[config.mk]
export PLATFORM = ihp-sg13g2
export DESIGN_NAME = pci_initiator_ctrl_flat
export DESIGN_NICKNAME = d
export VERILOG_FILES = /design/src/rtl/pci_initiator_ctrl_if.sv /design/src/rtl/pci_initiator_ctrl.sv /design/src/flat_wrapper.sv
export SDC_FILE = /design/constraint.sdc
export NUM_CORES = 1
export LEC_CHECK = 0
export BUFFER_PORTS_ARGS = -buffer_cell sg13g2_buf_2
export CAP_MARGIN = 15
export CORE_MARGIN = 20
export CORE_UTILIZATION = 23
export CTS_CLUSTER_DIAMETER = 200
export DETAILED_ROUTE_END_ITERATION = 10
export GPL_TIMING_DRIVEN = 0
export SETUP_SLACK_MARGIN = 0.15
export SYNTH_ARGS = -nofsm -noshare
export SYNTH_HDL_FRONTEND = slang
export SYNTH_SLANG_ARGS = --single-unit
[constraint.sdc]
create_clock -name clk -period 1.5 [get_ports clk]
set_clock_uncertainty 0.1 [all_clocks]
set_input_delay 0.375 -clock clk [delete_from_list [all_inputs] [get_ports clk]]
set_output_delay 0.375 -clock clk [all_outputs]
set_load 0.05 [all_outputs]
[src/rtl/pci_initiator_ctrl_if.sv]
// pci_initiator_ctrl_if: PCI master-side control pins shared by the initiator and the bus/target side.
interface pci_initiator_ctrl_if;
  logic REQ;
  logic GNT;
  logic FRAME_in;
  logic IRDY_in;
  logic TRDY;
  logic DEVSEL;
  logic STOP;
  logic FRAME;
  logic IRDY;
  logic ad_oe;
  logic addr_phase;
  logic xfer;
  modport master (
    output REQ, FRAME, IRDY, ad_oe, addr_phase, xfer,
    input  GNT, FRAME_in, IRDY_in, TRDY, DEVSEL, STOP
  );
  modport slave (
    input  REQ, FRAME, IRDY, ad_oe, addr_phase, xfer,
    output GNT, FRAME_in, IRDY_in, TRDY, DEVSEL, STOP
  );
endinterface

[src/rtl/pci_initiator_ctrl.sv]
// pci_initiator_ctrl: PCI master transaction sequencer (request, address phase, FRAME/IRDY data handshake, termination).
module pci_initiator_ctrl #(
  parameter int DEVSEL_TO = 5,
  parameter int LAT_TIMER = 16
) (
  input  logic                        clk,
  input  logic                        rst,
  pci_initiator_ctrl_if.master        bus,
  input  logic                        start,
  input  logic [3:0]                  nwords,
  output logic                        busy,
  output logic                        done,
  output logic [1:0]                  status,
  output logic [3:0]                  words_left
);
  typedef enum logic [2:0] {IDLE, REQ_BUS, ADDR, DATA, LAST, TURN} state_t;
  // thresholds are compared against the pre-increment count, so the limit is hit in that same cycle
  localparam logic [2:0] DTO = 3'(DEVSEL_TO - 1);
  localparam logic [4:0] LTO = 5'(LAT_TIMER - 1);
  state_t     r_state, w_nstate;
  logic [2:0] r_dcnt;
  logic [4:0] r_lcnt;
  logic       r_seen, r_force, w_nforce;
  logic       r_req, r_frame, r_irdy, r_oe, r_ap, r_busy, r_done;
  logic [1:0] r_status, w_nstatus;
  logic [3:0] r_wl, w_nwl;
  logic       w_data, w_xfer, w_final, w_disc, w_tabort, w_mabort, w_lat;
  assign w_data   = r_state == DATA;
  assign w_xfer   = w_data && !bus.TRDY && !bus.DEVSEL;
  assign w_final  = r_wl <= 4'd1 || r_force;
  assign w_disc   = !bus.STOP && !bus.DEVSEL;
  assign w_tabort = !bus.STOP && bus.DEVSEL && r_seen;
  assign w_mabort = bus.DEVSEL && !r_seen && r_dcnt >= DTO;
  assign w_lat    = r_lcnt >= LTO && bus.GNT && r_wl > 4'd1;
  always_comb begin
    w_nstate  = r_state;
    w_nwl     = r_wl;
    w_nstatus = r_status;
    w_nforce  = 1'b0;
    case (r_state)
      IDLE: if (start) begin
        w_nstate  = REQ_BUS;
        w_nwl     = nwords == 4'd0 ? 4'd1 : nwords;
        w_nstatus = 2'b00;
      end
      REQ_BUS: if (!bus.GNT && bus.FRAME_in && bus.IRDY_in) w_nstate = ADDR;
      ADDR: w_nstate = DATA;
      DATA: begin
        w_nwl    = r_wl - {3'd0, w_xfer};
        w_nforce = r_force || w_lat;
        if (w_mabort || w_tabort || w_disc) begin
          w_nstatus = w_mabort ? 2'b01 : w_tabort ? 2'b10 : 2'b11;
          w_nstate  = w_final ? TURN : LAST;
        end else if (w_xfer && w_final) begin
          w_nstatus = w_nwl != 4'd0 ? 2'b11 : 2'b00;
          w_nstate  = TURN;
        end
      end
      LAST: w_nstate = TURN;
      default: w_nstate = IDLE;
    endcase
  end
  always_ff @(posedge clk or posedge rst) begin
    if (rst) begin
      r_state  <= IDLE;
      r_wl     <= 4'd0;
      r_status <= 2'b00;
      r_dcnt   <= 3'd0;
      r_lcnt   <= 5'd0;
      r_seen   <= 1'b0;
      r_force  <= 1'b0;
      r_req    <= 1'b1;
      r_frame  <= 1'b1;
      r_irdy   <= 1'b1;
      r_oe     <= 1'b0;
      r_ap     <= 1'b0;
      r_busy   <= 1'b0;
      r_done   <= 1'b0;
    end else begin
      r_state  <= w_nstate;
      r_wl     <= w_nwl;
      r_status <= w_nstatus;
      r_force  <= w_nforce;
      r_dcnt   <= w_data ? r_dcnt + {2'd0, r_dcnt != 3'b111} : 3'd0;
      r_lcnt   <= w_data ? r_lcnt + {4'd0, r_lcnt != 5'b11111} : 5'd0;
      r_seen   <= w_data && (r_seen || !bus.DEVSEL);
      r_req    <= w_nstate != REQ_BUS;
      r_frame  <= !(w_nstate == ADDR || (w_nstate == DATA && w_nwl > 4'd1 && !w_nforce));
      r_irdy   <= !(w_nstate == DATA || w_nstate == LAST);
      r_oe     <= w_nstate inside {ADDR, DATA, LAST, TURN};
      r_ap     <= w_nstate == ADDR;
      r_busy   <= w_nstate != IDLE;
      r_done   <= w_nstate == TURN;
    end
  end
  assign bus.REQ        = r_req;
  assign bus.FRAME      = r_frame;
  assign bus.IRDY       = r_irdy;
  assign bus.ad_oe      = r_oe;
  assign bus.addr_phase = r_ap;
  assign bus.xfer       = w_xfer;
  assign busy           = r_busy;
  assign done           = r_done;
  assign status         = r_status;
  assign words_left     = r_wl;
endmodule
[src/flat_wrapper.sv]
// flat-port wrapper written by rule: the top's interface ports become plain ports
module pci_initiator_ctrl_flat 
#(
  parameter int DEVSEL_TO = 5,
  parameter int LAT_TIMER = 16
)
  (clk, rst, start, nwords, busy, done, status, words_left, bus_REQ, bus_FRAME, bus_IRDY, bus_ad_oe, bus_addr_phase, bus_xfer, bus_GNT, bus_FRAME_in, bus_IRDY_in, bus_TRDY, bus_DEVSEL, bus_STOP);
  pci_initiator_ctrl_if bus_i ();
  input  logic clk;
  input  logic rst;
  input  logic start;
  input  logic [3:0] nwords;
  output logic busy;
  output logic done;
  output logic [1:0] status;
  output logic [3:0] words_left;
  output wire logic [$bits(bus_i.REQ)-1:0] bus_REQ;
  output wire logic [$bits(bus_i.FRAME)-1:0] bus_FRAME;
  output wire logic [$bits(bus_i.IRDY)-1:0] bus_IRDY;
  output wire logic [$bits(bus_i.ad_oe)-1:0] bus_ad_oe;
  output wire logic [$bits(bus_i.addr_phase)-1:0] bus_addr_phase;
  output wire logic [$bits(bus_i.xfer)-1:0] bus_xfer;
  input wire logic [$bits(bus_i.GNT)-1:0] bus_GNT;
  input wire logic [$bits(bus_i.FRAME_in)-1:0] bus_FRAME_in;
  input wire logic [$bits(bus_i.IRDY_in)-1:0] bus_IRDY_in;
  input wire logic [$bits(bus_i.TRDY)-1:0] bus_TRDY;
  input wire logic [$bits(bus_i.DEVSEL)-1:0] bus_DEVSEL;
  input wire logic [$bits(bus_i.STOP)-1:0] bus_STOP;
  assign bus_REQ = bus_i.REQ;
  assign bus_FRAME = bus_i.FRAME;
  assign bus_IRDY = bus_i.IRDY;
  assign bus_ad_oe = bus_i.ad_oe;
  assign bus_addr_phase = bus_i.addr_phase;
  assign bus_xfer = bus_i.xfer;
  assign bus_i.GNT = bus_GNT;
  assign bus_i.FRAME_in = bus_FRAME_in;
  assign bus_i.IRDY_in = bus_IRDY_in;
  assign bus_i.TRDY = bus_TRDY;
  assign bus_i.DEVSEL = bus_DEVSEL;
  assign bus_i.STOP = bus_STOP;
  pci_initiator_ctrl #(.DEVSEL_TO(DEVSEL_TO), .LAT_TIMER(LAT_TIMER)) u_core (.clk(clk), .rst(rst), .bus(bus_i), .start(start), .nwords(nwords), .busy(busy), .done(done), .status(status), .words_left(words_left));
endmodule
==> flow_summary_export.csv, run 1 <==
group,metric,value,unit
power,leakagePower,424,nW
global_routing,grt_first_pass_wirelength,6670,µm
floorplan,well_tap_count,0,
worst_setup_path,crit_buf_inv,4,
worst_setup_path,critical_path_depth,6,
worst_setup_path,endpoint,"bus_xfer",
power,power_density,894,nW/µm²
sta,finalSetupTns,0,ps
synthesis,synth-seq-cells,26,
global_routing,grt.total_usage,0.0311,
worst_setup_path,path_max_fanout,2,
run,maxCapViolCount,0,
finish,fin_util,0.303,
worst_setup_path,r2r_start,"u_core.r_state[1]",
synthesis,syn-instance-count,137,
detailed_routing,dr_total_vias,1100,
worst_setup_path,cp-startpoint,"u_core.r_state[1]",
clock_tree,h-tree-depth,2,
global_routing,antenna_found_initial,0,
worst_setup_path,worst_setup_path_end_kind,"primary output",
power,vdd_drop_max,5350,µV
floorplan,row_count,25,
sta,setup_viol,0,
sta,hold_slack,207,ps
detailed_routing,drt-total-wl,4300,µm
detailed_routing,wl_metal3,2140,µm
sta,maxSlewHeadroom,0.885,
synthesis,avgSynthCellArea,16.8,µm²
detailed_routing,route.metal4.wl,91,µm
placement,io_buffers,26,
worst_setup_path,critPathKind,"register to primary output",
hold_path,hold_class,"register to register",
clock_tree,clk_path_buf_depth,2,
finish,drive_gt1_frac,0.230,
clock_tree,clock_latency,200,ps
placement,dp_hpwl,3280,µm
sta,period_share,0.984,
finish,design_area,2860,µm²
run_status,status,"finished, final reports clean",
finish,diodes,0,
worst_setup_path,rr_endpoint,"u_core.bus.FRAME",
floorplan,die_w,140,µm
sta,drv_slew,0,
finish,final_cell_mix,"29 x buf_2, 25 x dfrbpq_1, 15 x nor2_1, 14 x buf_1, 14 x a21oi_1",
synthesis,yosysSeqAreaShare,0.553,
floorplan,io_pins,27,
placement,dpl_cell_area,2600,µm²
worst_setup_path,critical-path-slowest-cell,"or3_1",
placement,placed_cells,171,
worst_setup_path,crit_family,"simple AND/OR/NAND/NOR gates",
sta,layout_min_cycle_time,1480,ps
floorplan,dieArea,19600,µm²
synthesis,syn-num-nets,150,
finish,final_cells,187,
synthesis,synth_area,2300,µm²
placement,place.gp.congestion,0.503,
finish,final_common_cell,"buf_2",
clock_tree,tritoncts,"built",
detailed_routing,ant_nets,0,
sta,fmaxAchievable,0.677,GHz
clock_tree,cts.sinks,26,
detailed_routing,drt-initial-drc-count,16,
detailed_routing,wl_metal2,2060,µm
worst_setup_path,reg2reg_depth,10,
sta,tightest_slew,289,ps
sta,drv_fanout,0,
global_routing,grt_pass1_vias,1152,
worst_setup_path,reg2reg_slack,30,ps
finish,fin_nets,200,
finish,areaGrowthSynthToFinish,24.0,%
clock_tree,clk_pin_slew_worst_paths,50,ps
clock_tree,holdBufCountCts,0,
worst_setup_path,required,1020,ps
finish,num-fill-cells,635,
worst_setup_path,cp_slowest_stage_delay,210,ps
sta,rsz0062_at_grt,"true",
worst_setup_path,startpoint_type,"register",
detailed_routing,drc,0,
detailed_routing,dr.pass1.iters,4,
clock_tree,numCtsBuffers,5,
floorplan,initial_core_util,0.244,
global_routing,grt_overflow_total,0,
clock_tree,cts-root-buf,"buf_4",
global_routing,grt_start_max_net_pins,9,
detailed_routing,wire_per_inst,23.0,µm
floorplan,core_area,9430,µm²
worst_setup_path,cp.arrival,1000,ps
worst_setup_path,cp_cell_sequence,"buf_8, buf_16, nand3b_1, or3_1, inv_4, buf_16",
synthesis,synth_cell_types,25,
synthesis,yosys_warnings,1,
detailed_routing,via_per_inst,5.88,
sta,hold_violations,0,
synthesis,synth-main-ff-cell,"dfrbpq_1",
worst_setup_path,critPathMostFrequentCell,"buf_16",
floorplan,die_h,140,µm
==> layout make-up <==
type | count | area (µm²) | area share
Sequential cell | 26 | 1280 | 0.446
Clock buffer | 5 | 72.6 | 0.0254
Buffer | 3 | 38.1 | 0.0133
Inverter | 10 | 59.9 | 0.0210
Timing Repair Buffer | 43 | 441 | 0.154
Multi-Input combinational cell | 98 | 960 | 0.336
Clock inverter | 2 | 10.9 | 0.00381
==> kinds of logic (layout without fill, tap and decap cells) <==
logic type,Yosys count,count (layout),synth area share
buffers and inverters,13,63,0.0402
flip-flops,26,26,0.553
XOR/XNOR,2,2,0.0126
AO/OA/AOI/OAI,32,32,0.137
multiplexers,2,2,0.0157
AND/OR/NAND/NOR,62,62,0.242
==> synth_stat cells (3+ instances only) <==
cell type | instances | area share
and2_1 | 6 | 0.024
dfrbpq_1 | 26 | 0.55
nand2b_1 | 6 | 0.024
a22oi_1 | 3 | 0.014
nand3b_1 | 3 | 0.017
or2_1 | 3 | 0.012
nor2b_1 | 4 | 0.016
a221oi_1 | 3 | 0.019
nor2_1 | 15 | 0.047
nand2_1 | 8 | 0.025
nor3_1 | 5 | 0.020
a21oi_1 | 15 | 0.059
nand3_1 | 4 | 0.016
inv_1 | 10 | 0.024
o21ai_1 | 10 | 0.039
==> what timing repair did <==
action	CTS	global route
setup endpoints to repair	11	10
gates resized for setup	11	6
pin swaps	6	6
setup buffers	7	2
endpoints found under the hold margin	0	0
==> worst min-delay path by stage <==
stage | to | depth (start not counted) | from
floorplan | u_core.r_dcnt[0] | 1 | u_core.r_dcnt[0]
global placement | u_core.status[1] | 2 | u_core.status[1]
detailed placement | u_core.status[0] | 2 | u_core.status[0]
CTS | u_core.status[0] | 2 | u_core.status[0]
global route | u_core.r_lcnt[0] | 1 | u_core.r_lcnt[0]
finish | u_core.status[0] | 2 | u_core.status[0]
==> registers in the layout (all words and copies together) (netlist names) <==
| signal | flops |
|---|---|
| u_core.r_lcnt | 5 |
| u_core.words_left | 4 |
| u_core.r_dcnt | 3 |
| u_core.r_state | 3 |
| u_core.status | 2 |
| u_core.bus.FRAME | 1 |
| u_core.bus.IRDY | 1 |
| u_core.bus.REQ | 1 |
| u_core.bus.ad_oe | 1 |
| u_core.bus.addr_phase | 1 |
| u_core.busy | 1 |
| u_core.done | 1 |
| u_core.r_force | 1 |
| u_core.r_seen | 1 |
==> worst min-delay path: cells and delay by family, from the launching register on <==
| family | cells | cell delay (ps) |
|---|---|---|
| AOI/OAI and AO/OA | 1 | 50 |
| DFF | 1 | 180 |
| and+or+nand+nor | 1 | 40 |
==> power breakdown <==
group / total, W / internal [W] / switching, W
logic: 0.000965 / 0.000391 / 0.000575
clock network: 0.000275 / 0.000127 / 0.000148
registers: 0.00131 / 0.00122 / 0.0000916
==> layer usage <==
| metal | up-vias | part of all wire | GRT usage |
|---|---|---|---|
| Metal4 | 0 | 0.021 | 0 |
| Metal2 | 492 | 0.48 | 0.0683 |
| Metal1 | 598 | - | - |
| Metal5 | - | 0 | 0 |
| Metal3 | 10 | 0.50 | 0.0572 |
==> per-stage QoR <==
stage	total power, W	worst slack [ps]
2_1_floorplan	0.00193	159
3_3_place_gp	0.00215	-7.64
3_5_place_dp	0.00218	-72.9
4_1_cts	0.00255	9.98
5_1_grt	0.00267	-35.7
6_report	0.00256	23.7
No activity file was read; power rests on OpenSTA's default activity.
==> run 2: changes to the inputs <==
BUFFER_PORTS_ARGS = not set   (was -buffer_cell sg13g2_buf_2)
DONT_BUFFER_PORTS = 1   (was not set)
==> flow_summary_export.csv, run 2 (synthesis gave the netlist of run 1 again) <==
group,metric,value,unit
run_status,status,"finished, final reports clean",
finish,drive_gt1_frac,0.0949,
worst_setup_path,worst_setup_path_end_kind,"primary output",
worst_setup_path,cp.arrival,960,ps
clock_tree,tritoncts,"built",
placement,place.gp.congestion,0.506,
worst_setup_path,cp_cell_sequence,"buf_8, buf_16, nand3b_1, or3_1, inv_4",
detailed_routing,drt-initial-drc-count,47,
finish,regMostFlops,"u_core.r_lcnt",
finish,design_area,2570,µm²
power,leakagePower,439,nW
power,power,0.00243,W
sta,drv_slew,0,
detailed_routing,highest_layer,"Metal4",
global_routing,grt.total_usage,0.0304,
power,switchingPower,0.000791,W
floorplan,initial_core_util,0.244,
hold_path,hold_class,"primary input to register",
worst_setup_path,critPathKind,"register to primary output",
detailed_routing,wl_metal3,2100,µm
global_routing,antenna_found_initial,0,
clock_tree,numCtsBuffers,5,
detailed_routing,wire_per_inst,27.3,µm
finish,areaGrowthSynthToFinish,11.4,%
floorplan,dieArea,19600,µm²
power,seqPwrFrac,0.618,
power,power_frac_clock,0.115,
detailed_routing,drt-total-wl,4310,µm
placement,io_buffers,0,
sta,fmaxAchievable,0.698,GHz
clock_tree,clk_pin_slew_worst_paths,50,ps
worst_setup_path,startpoint_type,"register",
global_routing,grt_first_pass_wirelength,6390,µm
floorplan,die_w,140,µm
placement,dp_hpwl,3230,µm
sta,hold_slack,193,ps
clock_tree,cts.sinks,26,
power,vdd_drop_max,10800,µV
sta,hold_violations,0,
power,power.switching_fraction,0.326,
power,p_int,0.00164,W
power,pwr-share-comb,0.267,
sta,period_share,0.956,
worst_setup_path,critical-path-slowest-cell,"or3_1",
finish,largest_register_ffs,5,
finish,final_cell_mix,"25 x dfrbpq_1, 15 x nor2_1, 14 x buf_1, 14 x a21oi_1, 11 x inv_1",
worst_setup_path,cp_slowest_stage_delay,210,ps
worst_setup_path,required,1020,ps
sta,maxSlewHeadroom,0.858,
floorplan,row_count,25,
sta,tightest_slew,357,ps
clock_tree,holdBufCountCts,0,
sta,rsz0062_at_grt,"true",
power,power_density,946,nW/µm²
clock_tree,clk_path_buf_depth,2,
detailed_routing,drc,0,
global_routing,grt_overflow_total,0,
detailed_routing,route.metal4.wl,30,µm
sta,layout_min_cycle_time,1430,ps
finish,diodes,0,
detailed_routing,dr_total_vias,976,
clock_tree,cts-root-buf,"buf_4",
clock_tree,clock_latency,190,ps
detailed_routing,dr.pass1.iters,4,
finish,final_cells,158,
clock_tree,h-tree-depth,2,
floorplan,well_tap_count,0,
floorplan,io_pins,27,
sta,setup_viol,0,
global_routing,grt_pass1_vias,969,
finish,fin_nets,171,
floorplan,die_h,140,µm
worst_setup_path,path_max_fanout,6,
sta,drv_fanout,0,
worst_setup_path,crit_family,"simple AND/OR/NAND/NOR gates",
run,maxCapViolCount,0,
floorplan,core_area,9430,µm²
detailed_routing,ant_nets,0,
detailed_routing,via_per_inst,6.18,
detailed_routing,wl_metal2,2180,µm
finish,fin_util,0.272,
placement,dpl_cell_area,2360,µm²
placement,placed_cells,145,
worst_setup_path,crit_buf_inv,3,
finish,final_common_cell,"dfrbpq_1",
global_routing,grt_start_max_net_pins,9,
run 2: path summary, 6_finish.rpt:
check	start	endpoint	slack (ps)	cells after the start
max	u_core.r_state[1]	bus_xfer	70	5
min	nwords[3]	u_core.words_left[3]	190	2
max reg2reg	u_core.r_state[1]	u_core.bus.FRAME	110	8
min reg2reg	u_core.r_dcnt[2]	u_core.r_dcnt[2]	220	2
max in group asynchronous	rst	u_core.bus.FRAME	670	3
min in group asynchronous	rst	u_core.r_state[1]	520	3
run 2: stage by stage:
stage          TNS, ps  worst slack (ps)
4_1_cts              0              44.4
3_5_place_dp      -471              -138
5_1_grt              0              10.3
2_1_floorplan        0               159
3_3_place_gp         0              34.9
6_report             0              66.6
run 2: power groups by stage:
stage	registers [W]	logic [W]	clock network (W)
2_1_floorplan	0.00147	0.000459	0
3_3_place_gp	0.00151	0.000535	0
3_5_place_dp	0.00151	0.000564	0
4_1_cts	0.00150	0.000647	0.000288
5_1_grt	0.00152	0.000705	0.000306
6_report	0.00150	0.000649	0.000279
run 2: layer usage:
layer / vias up / GRT usage
Metal5: - / 0
Metal1: 539 / -
Metal4: 0 / 0
Metal2: 424 / 0.0697
Metal3: 13 / 0.0536
run 2: worst reg2reg max path: cells and delay by family (launching register included):
| kind | cells | stage delay, ps |
|---|---|---|
| flops | 1 | 190 |
| simple gates | 2 | 300 |
| compound gates | 3 | 420 |
| buf+inv | 3 | 260 |
run 2: layout make-up:
| cell class | instances | area (µm²) |
|---|---|---|
| fillers | 645 | 6870 |
| flip-flops and latches | 26 | 1280 |
| multi-input cells | 98 | 969 |
| repair buffers | 14 | 142 |
| clock buffers | 5 | 72.6 |
| inverters | 10 | 59.9 |
| plain buffers | 3 | 38.1 |
| clock inverters | 2 | 10.9 |
run 2: what timing repair did:
action,CTS,global route
resized for setup,8,3
cloned,0,0
setup buffers,5,1
pin swaps,3,2
setup endpoints to repair,12,10
==> run 3: changes to the inputs <==
RECOVER_POWER = 100   (was not set)
SKIP_LAST_GASP = 1   (was not set)
==> flow_summary_export.csv, run 3 (synthesis gave the netlist of run 1 again) <==
group,metric,value,unit
run_status,status,"finished, final reports clean",
worst_setup_path,reg2reg_slack,90,ps
floorplan,row_count,25,
worst_setup_path,required,1020,ps
clock_tree,cts-root-buf,"buf_4",
finish,areaGrowthSynthToFinish,10.3,%
global_routing,grt.total_usage,0.0304,
sta,drv_fanout,0,
global_routing,antenna_found_initial,0,
detailed_routing,drc,0,
worst_setup_path,path_max_fanout,6,
clock_tree,holdBufCountCts,0,
detailed_routing,wl_metal3,2110,µm
placement,place.gp.congestion,0.506,
sta,period_share,0.958,
floorplan,io_pins,27,
detailed_routing,wire_per_inst,27.2,µm
run,maxCapViolCount,0,
detailed_routing,dr.pass1.iters,4,
detailed_routing,via_per_inst,6.12,
worst_setup_path,startpoint_type,"register",
finish,final_cell_mix,"25 x dfrbpq_1, 15 x nor2_1, 15 x buf_1, 15 x a21oi_1, 11 x inv_1",
power,vdd_drop_max,10800,µV
detailed_routing,wl_metal2,2160,µm
detailed_routing,drt-initial-drc-count,51,
sta,rsz0062_at_grt,"true",
finish,largest_register_ffs,5,
clock_tree,clk_pin_slew_worst_paths,50,ps
global_routing,grt_pass1_vias,969,
floorplan,die_h,140,µm
placement,io_buffers,0,
hold_path,hp-start,"nwords[3]",
sta,maxSlewHeadroom,0.861,
global_routing,grt_start_max_net_pins,9,
sta,setup_viol,0,
worst_setup_path,critPathKind,"register to primary output",
global_routing,grt_overflow_total,0,
worst_setup_path,crit_family,"simple AND/OR/NAND/NOR gates",
detailed_routing,drt-total-wl,4300,µm
detailed_routing,highest_layer,"Metal4",
worst_setup_path,critical-path-slowest-cell,"or3_1",
worst_setup_path,worst_setup_path_end_kind,"primary output",
sta,tightest_slew,348,ps
finish,final_common_cell,"dfrbpq_1",
clock_tree,clock_latency,190,ps
sta,hold_violations,0,
sta,hold_slack,191,ps
clock_tree,numCtsBuffers,5,
worst_setup_path,crit_buf_inv,3,
worst_setup_path,cp.arrival,960,ps
detailed_routing,route.metal4.wl,27,µm
clock_tree,h-tree-depth,2,
finish,regMostFlops,"u_core.r_lcnt",
clock_tree,tritoncts,"built",
hold_path,hold_class,"primary input to register",
floorplan,initial_core_util,0.244,
power,power_density,952,nW/µm²
hold_path,hold_depth,2,
global_routing,grt_first_pass_wirelength,6390,µm
detailed_routing,ant_nets,0,
sta,drv_slew,0,
finish,diodes,0,
floorplan,die_w,140,µm
worst_setup_path,rr_endpoint,"u_core.bus.FRAME",
power,power,0.00242,W
worst_setup_path,r2r_start,"u_core.words_left[1]",
finish,drive_gt1_frac,0.0696,
floorplan,well_tap_count,0,
worst_setup_path,reg2reg_depth,5,
floorplan,core_area,9430,µm²
sta,fmaxAchievable,0.696,GHz
clock_tree,cts.sinks,26,
clock_tree,clk_path_buf_depth,2,
floorplan,dieArea,19600,µm²
placement,dp_hpwl,3230,µm
worst_setup_path,cp_cell_sequence,"buf_8, buf_16, nand3b_1, or3_1, inv_4",
hold_path,hold_end,"u_core.words_left[3]",
finish,fin_util,0.269,
worst_setup_path,cp_slowest_stage_delay,210,ps
finish,fin_nets,171,
detailed_routing,dr_total_vias,967,
sta,layout_min_cycle_time,1440,ps
power,leakagePower,440,nW
==> run 3: layer usage <==
metal,global-route usage,vias to the layer above
Metal3,0.0536,9
Metal5,0,-
Metal1,-,538
Metal4,0,0
Metal2,0.0697,420
==> run 3: worst reg2reg max path, stage by stage (launching register included) <==
cell	delay [ps]
dfrbpq_1	340
nor3_1	310
or2_1	140
o21ai_1	70
a221oi_1	190
a21o_1	140
==> run 3: metrics by stage <==
step	TNS [ps]	instance area [µm²]	setup WS, ps	cells
final	0	2540	63.2	158
after global routing	0	2540	10.3	158
after CTS	0	2540	44.4	157
after detailed placement	-471	2360	-138	145
after global placement	0	2310	34.9	137
after floorplan	0	2310	159	137
==> run 3: area by class of cell <==
type                            instances  area [µm²]
Multi-Input combinational cell         98         945
Buffer                                  3        38.1
Timing Repair Buffer                   14         140
Sequential cell                        26        1280
Clock buffer                            5        72.6
Inverter                               10        59.9
Clock inverter                          2        10.9
Fill cell                             647        6890
==> run 3: worst max path at each step <==
stage          cells past startpoint         startpoint               end  slack [ps]
6_report                           5  u_core.r_state[1]          bus_xfer          60
3_5_place_dp                       8  u_core.r_state[1]  u_core.bus.FRAME        -140
3_3_place_gp                       6  u_core.r_state[2]  u_core.bus.FRAME          30
4_1_cts                            5  u_core.r_state[1]          bus_xfer          40
5_1_grt                            5  u_core.r_state[1]          bus_xfer          10
2_1_floorplan                      5         bus_DEVSEL   u_core.bus.IRDY         160
==> run 3: repair_timing <==
action | in CTS | in global routing
setup buffers | 5 | 1
hold endpoints to repair | 0 | 0
pin swaps | 3 | 2
endpoints found under the setup margin | 12 | 10
resized for setup | 8 | 3
==> run 3: power by group <==
part	total, W	switching, W	internal, W
logic	0.000643	0.000358	0.000285
clock network	0.000281	0.000153	0.000127
registers	0.00150	0.000272	0.00122
